[src/rtl/serial_addsub_seq.sv]
`default_nettype none
// ============================================================================
// Module      : serial_addsub_seq
// Description : Bit-serial WIDTH-bit adder/subtractor built around a single
//               1-bit full add/sub cell. Operands are consumed LSB first, one
//               bit pair per clock, with the carry held in a register.
//               Mode = 0 computes A+B, Mode = 1 computes A-B (two's complement).
//               The handshake is start/busy/done.
// Ports       :
//   clk    in   1      rising-edge clock
//   rst    in   1      asynchronous, active-high reset
//   start  in   1      request; sampled only in IDLE
//   Mode   in   1      0 = add, 1 = subtract; captured with the operands
//   A, B   in   WIDTH  operands; captured on the accepting edge
//   busy   out  1      high while bits are being processed
//   done   out  1      one-cycle pulse when Sum/Cout/ovf are updated
//   Sum    out  WIDTH  result, held until the next completion
//   Cout   out  1      add: carry out; sub: borrow (A < B unsigned)
//   ovf    out  1      signed overflow of the selected operation
// Revision    : 1.0 - initial release
// ============================================================================
module serial_addsub_seq #(
    parameter int WIDTH = 8
) (
    input  logic             clk,
    input  logic             rst,
    input  logic             start,
    input  logic             Mode,
    input  logic [WIDTH-1:0] A,
    input  logic [WIDTH-1:0] B,
    output logic             busy,
    output logic             done,
    output logic [WIDTH-1:0] Sum,
    output logic             Cout,
    output logic             ovf
);

    localparam int CW = (WIDTH > 2) ? $clog2(WIDTH) : 1;

    localparam logic [1:0] S_IDLE = 2'd0;
    localparam logic [1:0] S_RUN  = 2'd1;
    localparam logic [1:0] S_DONE = 2'd2;

    localparam logic [CW-1:0] c_last_bit = CW'(WIDTH - 1);

    logic [1:0]       r_state;
    logic [WIDTH-1:0] r_areg;
    logic [WIDTH-1:0] r_breg;
    logic [WIDTH-1:0] r_shift;
    logic             r_carry;
    logic             r_mode;
    logic [CW-1:0]    r_cnt;
    logic [WIDTH-1:0] r_sum;
    logic             r_cout;
    logic             r_ovf;

    logic             w_s;
    logic             w_carry_out;
    logic [WIDTH-1:0] w_shift_next;

    // The single full add/sub cell. Subtraction is handled upstream by
    // inverting B at capture and seeding the carry with 1.
    assign w_s          = r_areg[0] ^ r_breg[0] ^ r_carry;
    assign w_carry_out  = (r_areg[0] & r_breg[0]) | (r_carry & (r_areg[0] ^ r_breg[0]));
    // Result bits enter from the MSB side so the LSB ends up at bit 0
    // after WIDTH shifts.
    assign w_shift_next = {w_s, r_shift[WIDTH-1:1]};

    always_ff @(posedge clk or posedge rst) begin
        if (rst) begin
            r_state <= S_IDLE;
            r_areg  <= '0;
            r_breg  <= '0;
            r_shift <= '0;
            r_carry <= 1'b0;
            r_mode  <= 1'b0;
            r_cnt   <= '0;
            r_sum   <= '0;
            r_cout  <= 1'b0;
            r_ovf   <= 1'b0;
        end else begin
            case (r_state)
                S_IDLE: begin
                    if (start) begin
                        r_areg  <= A;
                        r_breg  <= B ^ {WIDTH{Mode}};
                        r_mode  <= Mode;
                        r_carry <= Mode;
                        r_shift <= '0;
                        r_cnt   <= '0;
                        r_state <= S_RUN;
                    end
                end
                S_RUN: begin
                    r_shift <= w_shift_next;
                    r_carry <= w_carry_out;
                    r_areg  <= r_areg >> 1;
                    r_breg  <= r_breg >> 1;
                    if (r_cnt == c_last_bit) begin
                        r_sum   <= w_shift_next;
                        // In subtract mode the raw carry is "no borrow";
                        // flip it so Cout reads as a borrow.
                        r_cout  <= w_carry_out ^ r_mode;
                        // r_carry is the carry into the MSB on this edge.
                        r_ovf   <= r_carry ^ w_carry_out;
                        r_state <= S_DONE;
                    end else begin
                        r_cnt <= r_cnt + 1'b1;
                    end
                end
                S_DONE: begin
                    r_state <= S_IDLE;
                end
                default: begin
                    r_state <= S_IDLE;
                end
            endcase
        end
    end

    assign busy = (r_state == S_RUN);
    assign done = (r_state == S_DONE);
    assign Sum  = r_sum;
    assign Cout = r_cout;
    assign ovf  = r_ovf;

endmodule
`default_nettype wire
[config.mk]
export PLATFORM = asap7
export DESIGN_NAME = serial_addsub_seq
export DESIGN_NICKNAME = d
export VERILOG_FILES = /design/src/rtl/serial_addsub_seq.sv
export SDC_FILE = /design/constraint.sdc
export NUM_CORES = 1
export LEC_CHECK = 0
export ABC_AREA = 1
export BUFFER_PORTS_ARGS = -buffer_cell BUFx2_ASAP7_75t_R
export CAP_MARGIN = 20
export CORE_AREA = 1.5 1.5 9 9.2
export CORNER = TC
export CTS_BUF_LIST = BUFx8_ASAP7_75t_R
export DETAILED_ROUTE_END_ITERATION = 12
export DIE_AREA = 0 0 10.5 10.7
export PLACE_DENSITY = 0.8
export SLEW_MARGIN = 40
export SYNTH_ARGS = -nofsm -noshare
export SYNTH_HDL_FRONTEND = slang
export SYNTH_SLANG_ARGS = --single-unit
[constraint.sdc]
# times in ps, capacitances in fF
create_clock -name clk -period 300 [get_ports clk]
set_clock_uncertainty 20 [all_clocks]
set_input_delay 45 -clock clk [delete_from_list [all_inputs] [get_ports clk]]
set_output_delay 45 -clock clk [all_outputs]
set_load 2 [all_outputs]
==> impl_metrics.env, run 1 <==
export IMPL_synthTopCellsByCount="40 x DFFASRHQNx1, 30 x NAND2x1, 25 x NOR2x1"
export IMPL_synth_area_leaders="DFFASRHQNx1 48%, NAND2x1 8.3%, NOR2x1 6.9%"
export IMPL_setup_viol=0
export IMPL_seqPwrFrac_pct=35.7
export IMPL_critPathCaptureType="primary output"
export IMPL_synth_ff_type="DFFASRHQNx1"
export IMPL_max_vdd_ir_drop_mv=6.71
export IMPL_dpl_instance_area_sq_um=36.7
export IMPL_die_x_um=10.5
export IMPL_wl_m4_um=54
export IMPL_synth_compound_area_share_pct=19.0
export IMPL_wl_per_cell_um=1.50
export IMPL_core_area_sq_um=56.3
export IMPL_root_buffer="BUFx8"
export IMPL_p_sw_uw=352
export IMPL_grt_usage_pct=6.00
export IMPL_grt_pass1_vias=1881
export IMPL_crit_family="buffers and inverters"
export IMPL_yosysSeqAreaShare_pct=47.8
export IMPL_p_leak_nw=23.6
export IMPL_path_buf_inv=3
export IMPL_drive_gt1_share_pct=27.0
export IMPL_gp_congestion=0.532
export IMPL_rsz0062_at_grt="false"
export IMPL_worstReg2RegStart="r_state[0]"
export IMPL_async_flop_share_pct=100
export IMPL_initial_core_util_pct=56.3
export IMPL_swShare_pct=40.6
export IMPL_drtPass1Iterations=3
export IMPL_nets=305
export IMPL_combPwrFrac_pct=50.2
export IMPL_portBuffers=31
export IMPL_slew_violations=0
export IMPL_diodes=0
export IMPL_yosysMostFrequentCell="DFFASRHQNx1"
export IMPL_finalCriticalPeriod_ps=279
export IMPL_syn_area_sq_um=31.7
export IMPL_tns_ps=0
export IMPL_pwr_density_cell_nw_per_um2=22800
export IMPL_wl_m3_um=246
export IMPL_synth_comb_area_leader="simple AND/OR/NAND/NOR gates"
export IMPL_vias_per_cell=5.73
export IMPL_drt_total_wl_um=510
export IMPL_cts_tree="built"
export IMPL_htreeDepth=2
export IMPL_rows=28
export IMPL_yosys_area_share_adder_pct=0.643
export IMPL_max_cap_violations=0
export IMPL_grt_max_degree=41
export IMPL_status="complete, no violations"
export IMPL_synth_area_leader_cell="DFFASRHQNx1"
export IMPL_path_clk_slew_ps=16
export IMPL_numCtsBuffers=5
export IMPL_arrival_ps=214
export IMPL_ctsResizeCount=0
export IMPL_crit_slowest_cell="DFFASRHQNx1"
export IMPL_cpMostUsedCell="BUFx3"
export IMPL_hold_ws_ps=0.639
export IMPL_placedCellCount=330
export IMPL_area_growth_pct=20.0
export IMPL_yosysWarnings=1
export IMPL_grt_pass1_wl_um=863
export IMPL_cts_sinks=40
export IMPL_cp_slowest_stage_delay_ps=62
export IMPL_m2Wirelength_um=187
export IMPL_tightest_slew_ps=136
export IMPL_crit_path_start="r_state[0]"
export IMPL_worstSetupPathDepth=4
export IMPL_cts_buffer_depth=2
export IMPL_syn_inst=208
export IMPL_final_cells=341
export IMPL_hold_violations=0
export IMPL_fin_area_sq_um=38.1
export IMPL_fmax_mhz=3590
export IMPL_synthXorXnorAreaFrac_pct=5.05
export IMPL_holdCritStartpoint="A[5]"
export IMPL_clk_latency_ps=48
export IMPL_yosysUniqueCellTypes=27
export IMPL_path_cells="BUFx3 -> NOR2x1 -> BUFx3 -> BUFx2"
export IMPL_synthSimpleGateAreaFrac_pct=19.4
export IMPL_die_height_um=10.7
export IMPL_critPathKind="reg2out"
export IMPL_vias=1954
export IMPL_ios=32
export IMPL_antenna_left=0
export IMPL_relSlewSlack_pct=57.5
export IMPL_start_kind="register"
export IMPL_avgSynthCellArea_sq_um=0.153
export IMPL_required_ps=235
export IMPL_dp_hpwl_um=388
export IMPL_drc_errors=0
export IMPL_timing_final_crit_share_pct=93.0
export IMPL_die_area_sq_um=112
export IMPL_grt_remaining_overflow=0
export IMPL_ff2ff_path_depth=6
export IMPL_drt_initial_drc_count=68
export IMPL_power_frac_clock_pct=14.1
export IMPL_yosysTopAreaCellShare_pct=47.8
export IMPL_ys_seq_elements=40
export IMPL_p_int_uw=516
export IMPL_crit_fanout=9
export IMPL_hp_class="in2reg"
export IMPL_worstHoldPathCells=3
[timing repair]
| action | 4_1_cts | 5_1_grt |
|---|---|---|
| hold buffers | 1 | 0 |
| pin swaps | 0 | 0 |
| endpoints found under the hold margin | 1 | 0 |
| setup buffers | 1 | 1 |
| endpoints found under the setup margin | 1 | 1 |
[state kept, by name (all words and copies together) (netlist names)]
signal	count
Sum	8
r_areg	8
r_breg	8
r_shift	7
r_cnt	3
r_state	2
Cout	1
ovf	1
r_carry	1
r_mode	1
[path summary, 6_finish.rpt]
kind / endpoint / slack (ps)
worst max-delay path: busy / 21
worst min-delay path: r_areg[5] / 0.6
worst max register to register: r_breg[4] / 38
worst min register to register: r_breg[7] / 37
max in group asynchronous: r_breg[4] / 208
min in group asynchronous: Sum[1] / 10
[worst reg2reg max path, delay by kind of cell (launching register included)]
kind                   cells  stage delay [ps]
buffers and inverters      3               81
DFF                        1               60
AOI/OAI and AO/OA          2               46
and+or+nand+nor            1               36
[layout by cell type (no fill, tap or decap), types with 6 or more instances in the layout]
cell	count
INVx1	23
TIEHIx1	40
AO22x2	7
AOI22x1	8
BUFx3	7
BUFx8	6
OR2x2	7
DFFASRHQNx1	40
AO21x1	18
BUFx2	32
XOR2x2	7
AOI21x1	7
NAND2x1	30
OAI21x1	10
NOR2x1	25
[cells by family (layout without fill, tap and decap cells)]
group,count (synthesis),in the layout
AND/OR/NAND/NOR,68,68
adder cells (fa/ha/maj),1,1
XOR/XNOR,10,10
buffers and inverters,36,74
AO/OA/AOI/OAI,52,52
other,1,40
flip-flops,40,40
[metrics by stage]
stage,power [mW],worst slack [ps],util (%)
global placement,0.740,39.5,65.1
CTS,0.869,5.20,67.5
floorplan,0.704,54.2,-
finish,0.868,21.1,67.6
global route,0.904,12.6,67.6
detailed placement,0.747,34.5,65.1
[layer usage]
layer,track usage [%],vias up,part of all wire [%]
M1,-,769,-
M2,13.0,1067,37
M3,11.8,99,48
M4,2.51,19,11
M5,2.04,0,4.1
M6,0,0,0
M7,0,-,0
[power by group through the flow]
stage	Combinational [mW]	Sequential, mW	Clock [mW]
2_1_floorplan	0.396	0.309	0
3_3_place_gp	0.426	0.314	0
3_5_place_dp	0.431	0.316	0
4_1_cts	0.435	0.311	0.123
5_1_grt	0.461	0.314	0.129
6_report	0.436	0.310	0.122
[area by class of cell]
cell class | instances | area (sq um)
Clock inverter | 2 | 0.117
Timing Repair Buffer | 41 | 3.24
Inverter | 25 | 1.17
Clock buffer | 6 | 1.05
Tap cell | 56 | 1.63
Sequential cell | 40 | 15.2
Fill cell | 289 | 18.2
Multi-Input combinational cell | 131 | 14.0
Tie cell | 40 | 1.75
Note: power is estimated with default switching activity, not from simulation.
==> run 2: changes to the inputs <==
Settings changed: PLACE_DENSITY 0.8 to 0.9, RECOVER_POWER from default to 25.
==> run 2 against run 1 <==
Against the previous run:
- the run now ends with negative hold slack unresolved
- largest cell class unchanged
- largest power group unchanged
- die area unchanged
- core utilization decreased by 0.60 points
- global-route usage decreased by 0.18 points
- sequential share of layout area increased by 0.35 points
- flip-flop and latch count unchanged
- critical path depth decreased by 1
==> impl_metrics.env, run 2 (synthesis gave the netlist of run 1 again) <==
export IMPL_status="finished with violations"
export IMPL_violations="negative hold slack"
export IMPL_die_area_sq_um=112
export IMPL_relSlewSlack_pct=45.3
export IMPL_slew_violations=0
export IMPL_tightest_slew_ps=175
export IMPL_ctsResizeCount=0
export IMPL_fin_area_sq_um=37.8
export IMPL_grt_max_degree=41
export IMPL_pwr_density_cell_nw_per_um2=22600
export IMPL_path_clk_slew_ps=16
export IMPL_dpl_instance_area_sq_um=36.5
export IMPL_finalCriticalPeriod_ps=287
export IMPL_gp_congestion=0.524
export IMPL_cts_tree="built"
export IMPL_hold_ws_ps=-0.226
export IMPL_fmax_mhz=3490
export IMPL_grt_remaining_overflow=0
export IMPL_die_height_um=10.7
export IMPL_rows=28
export IMPL_p_leak_nw=23.0
export IMPL_grt_pass1_vias=1829
export IMPL_grt_pass1_wl_um=834
export IMPL_wl_m3_um=242
export IMPL_vias_per_cell=5.75
export IMPL_drt_total_wl_um=496
export IMPL_numCtsBuffers=5
export IMPL_arrival_ps=222
export IMPL_placedCellCount=329
export IMPL_max_vdd_ir_drop_mv=5.98
export IMPL_start_kind="register"
export IMPL_root_buffer="BUFx8"
export IMPL_setup_viol=0
export IMPL_r2r_setup_slack_ps=35
export IMPL_critPathCaptureType="primary output"
export IMPL_m2Wirelength_um=180
export IMPL_drt_initial_drc_count=41
export IMPL_tns_ps=0
export IMPL_wl_m4_um=53
export IMPL_hold_violations=1
export IMPL_timing_final_crit_share_pct=95.5
export IMPL_max_cap_violations=0
export IMPL_nets=303
export IMPL_vias=1949
export IMPL_ios=32
export IMPL_core_area_sq_um=56.3
export IMPL_top_layer="M5"
export IMPL_die_x_um=10.5
export IMPL_rsz0062_at_grt="false"
export IMPL_area_growth_pct=19.0
export IMPL_fillers=301
export IMPL_final_cells=339
export IMPL_antenna_left=0
export IMPL_portBuffers=31
export IMPL_drtPass1Iterations=2
export IMPL_final_cell_mix="40 x DFFASRHQNx1, 40 x TIEHIx1, 33 x BUFx2"
export IMPL_diodes=0
export IMPL_ff_latch_area_sq_um=15.2
export IMPL_drive_gt1_share_pct=25.8
export IMPL_hp_class="in2reg"
export IMPL_clk_latency_ps=48
export IMPL_drc_errors=0
export IMPL_multi_input_area_sq_um=14.0
export IMPL_crit_fanout=9
export IMPL_cts_sinks=40
export IMPL_dp_hpwl_um=375
export IMPL_cts_buffer_depth=2
export IMPL_htreeDepth=2
export IMPL_required_ps=235
export IMPL_critPathKind="reg2out"
export IMPL_initial_core_util_pct=56.3
export IMPL_wl_per_cell_um=1.46
export IMPL_grt_usage_pct=5.82
[run 2: final cells by class]
type                            instances  share of cell area (%)
Tie cell                               40                    4.63
Inverter                               25                    3.09
Tap cell                               56                    4.32
Clock inverter                          2                   0.232
Multi-Input combinational cell        131                    37.0
Clock buffer                            6                    2.78
Timing Repair Buffer                   39                    7.76
Sequential cell                        40                    40.2
[run 2: path summary, 6_finish.rpt]
check                                 from   endpoint  cells past startpoint
worst max-delay path            r_state[0]       busy                      3
worst min-delay path                  A[5]  r_areg[5]                      3
worst max register to register  r_state[0]  r_areg[4]                      5
worst min register to register   r_breg[7]  r_breg[7]                      1
max in group asynchronous              rst     Sum[2]                      3
min in group asynchronous              rst     Sum[0]                      3
[run 2: repair_timing]
item,CTS,global route
hold endpoints to repair,1,0
setup endpoints to repair,1,0
hold buffers,1,0
setup buffers,1,0
[run 2: power breakdown]
part | internal [mW] | total [mW] | leakage (nW) | switching (mW)
combinational | 0.181 | 0.423 | 14.9 | 0.241
sequential | 0.258 | 0.313 | 6.67 | 0.0553
clock | 0.0690 | 0.118 | 1.48 | 0.0494
total | 0.508 | 0.854 | 23.0 | 0.346
[run 2: critical path: stages (launching register included)]
cell	delay (ps)
DFFASRHQNx1	80
NOR2x1	29
BUFx3	35
BUFx2	28
[run 2: metal layers]
layer	track usage, %	vias up
M1	-	765
M2	12.5	1062
M3	11.3	102
M4	2.69	20
M5	2.04	0
M6	0	0
M7	0	-
[run 2: through the flow]
| stage | power [mW] | utilization, % | worst slack, ps |
|---|---|---|---|
| floorplan | 0.704 | - | 54.2 |
| global placement | 0.732 | 64.8 | 36.8 |
| detailed placement | 0.740 | 64.8 | 31.8 |
| CTS | 0.859 | 67.1 | 12.2 |
| global route | 0.891 | 67.0 | 5.64 |
| finish | 0.854 | 67.0 | 13.5 |
==> run 3: changes to the inputs <==
--- a/config.mk
+++ b/config.mk
@@ -7,5 +7,4 @@
 export LEC_CHECK = 0
 export ABC_AREA = 1
-export BUFFER_PORTS_ARGS = -buffer_cell BUFx2_ASAP7_75t_R
 export CAP_MARGIN = 20
 export CORE_AREA = 1.5 1.5 9 9.2
@@ -14,5 +13,6 @@
 export DETAILED_ROUTE_END_ITERATION = 12
 export DIE_AREA = 0 0 10.5 10.7
-export PLACE_DENSITY = 0.9
+export DONT_BUFFER_PORTS = 1
+export PLACE_DENSITY = 0.85
 export RECOVER_POWER = 25
 export SLEW_MARGIN = 40
==> constraint.sdc (replaced) <==
# times in ps, capacitances in fF
create_clock -name clk -period 300 [get_ports clk]
set_clock_uncertainty 20 [all_clocks]
set_input_delay 60 -clock clk [delete_from_list [all_inputs] [get_ports clk]]
set_output_delay 60 -clock clk [all_outputs]
set_load 2 [all_outputs]
==> run 3 against run 2 <==
Against the previous run:
- the flow now finishes without violations
- core utilization down 3.1 points
- flip-flop and latch count unchanged
- wire length up 1.0%
- critical endpoint unchanged
- via count down 4.2%
- highest routed layer unchanged
- first-iteration DRC count down 20%
- maximum frequency down 2.3%
- sequential power about the same
- setup slack worse by 6.8 ps
- critical path depth unchanged
- count of clock-buffer cells in the layout unchanged
==> impl_metrics.env, run 3 (synthesis gave the netlist of run 1 again) <==
export IMPL_tns_ps=0
export IMPL_dp_hpwl_um=380
export IMPL_wl_m3_um=255
export IMPL_max_vdd_ir_drop_mv=6.67
export IMPL_finalCriticalPeriod_ps=293
export IMPL_path_buf_inv=2
export IMPL_portBuffers=0
export IMPL_fin_ws_ps=6.64
export IMPL_hp_class="in2reg"
export IMPL_m2Wirelength_um=175
export IMPL_hold_ws_ps=6.97
export IMPL_relSlewSlack_pct=44.3
export IMPL_status="complete, no violations"
export IMPL_ctsResizeCount=0
export IMPL_postCtsSetupBuffers=0
export IMPL_vias_per_cell=5.93
export IMPL_cts_hold_fix_buffers=9
export IMPL_clk_latency_ps=48
export IMPL_crit_family="flip-flops"
export IMPL_hold_violations=0
export IMPL_max_cap_violations=0
export IMPL_path_cells="INVx3 -> NOR2x1 -> BUFx3"
export IMPL_rows=28
export IMPL_wl_m4_um=48
export IMPL_timing_final_crit_share_pct=97.8
export IMPL_core_area_sq_um=56.3
export IMPL_cts_tree="built"
export IMPL_start_kind="register"
export IMPL_grt_usage_pct=5.78
export IMPL_rsz0062_at_grt="false"
export IMPL_cts_sinks=40
export IMPL_drtPass1Iterations=2
export IMPL_required_ps=220
export IMPL_drt_total_wl_um=501
export IMPL_gp_congestion=0.524
export IMPL_crit_fanout=10
export IMPL_diodes=0
export IMPL_die_area_sq_um=112
export IMPL_drc_errors=0
export IMPL_drt_initial_drc_count=33
export IMPL_path_clk_slew_ps=15
export IMPL_critPathKind="reg2out"
export IMPL_p_leak_nw=20.9
export IMPL_grt_pass1_wl_um=824
export IMPL_wl_per_cell_um=1.59
export IMPL_cp_slowest_stage_delay_ps=90
export IMPL_slew_violations=0
export IMPL_area_growth_pct=13.4
export IMPL_grt_remaining_overflow=0
export IMPL_die_x_um=10.5
export IMPL_grt_max_degree=41
export IMPL_arrival_ps=213
export IMPL_fmax_mhz=3410
export IMPL_preCtsSetupSlack_ps=19.3
export IMPL_grt_pass1_vias=1846
export IMPL_antenna_left=0
export IMPL_htreeDepth=2
export IMPL_nets=279
export IMPL_ios=32
export IMPL_die_height_um=10.7
export IMPL_numCtsBuffers=5
export IMPL_pwr_density_cell_nw_per_um2=23100
export IMPL_initial_core_util_pct=56.3
export IMPL_drive_gt1_share_pct=18.9
export IMPL_final_cell_mix="40 x DFFASRHQNx1, 40 x TIEHIx1, 30 x NAND2x1"
export IMPL_setup_viol=0
export IMPL_cts_buffer_depth=2
export IMPL_vias=1867
export IMPL_top_layer="M5"
export IMPL_root_buffer="BUFx8"
export IMPL_critPathCaptureType="primary output"
export IMPL_tightest_slew_ps=178
export IMPL_crit_slowest_cell="DFFASRHQNx1"
run 3: cell types whose count changed in the layout (fill, tap and decap cells not counted):
| cell | previous run | this run |
|---|---|---|
| BUFx3 | 6 | 5 |
| BUFx2 | 33 | 10 |
run 3: routing by layer:
layer  global-route usage, %  vias up
M7                         0        -
M6                         0        0
M5                      2.16        0
M4                      2.73       19
M3                      11.8       87
M2                      11.6     1044
M1                         -      717
run 3: cell type report:
| cell class | instances | area (sq um) |
|---|---|---|
| clock buffers | 6 | 1.05 |
| clock inverters | 2 | 0.0875 |
| fillers | 300 | 20.3 |
| inverters | 25 | 1.17 |
| multi-input cells | 131 | 14.0 |
| flip-flops and latches | 40 | 15.2 |
| well taps | 56 | 1.63 |
| tie cells | 40 | 1.75 |
| repair buffers | 15 | 1.17 |
run 3: worst paths after layout:
kind / from / to / slack [ps] / cells after the start
min in group asynchronous: rst / Sum[0] / 28 / 2
worst max register to register: r_state[0] / r_breg[2] / 21 / 6
worst min register to register: r_breg[7] / r_breg[7] / 35 / 1
max in group asynchronous: rst / r_areg[6] / 193 / 2
worst min-delay path: B[7] / r_breg[7] / 7 / 2
worst max-delay path: r_state[1] / busy / 7 / 3
run 3: per-stage QoR:
step | cells | cell area (sq um) | total power [mW] | utilization (%)
after CTS | 315 | 36.0 | 0.837 | 63.9
after global routing | 315 | 36.0 | 0.865 | 63.9
after global placement | 298 | 34.2 | 0.708 | 60.7
after detailed placement | 298 | 34.2 | 0.716 | 60.7
after floorplan | 247 | 33.4 | 0.704 | -
final | 315 | 36.0 | 0.833 | 63.9
run 3: power breakdown:
group | internal [mW] | switching, mW | total, mW
clock network | 0.0690 | 0.0501 | 0.119
registers | 0.258 | 0.0561 | 0.314
logic | 0.163 | 0.237 | 0.400
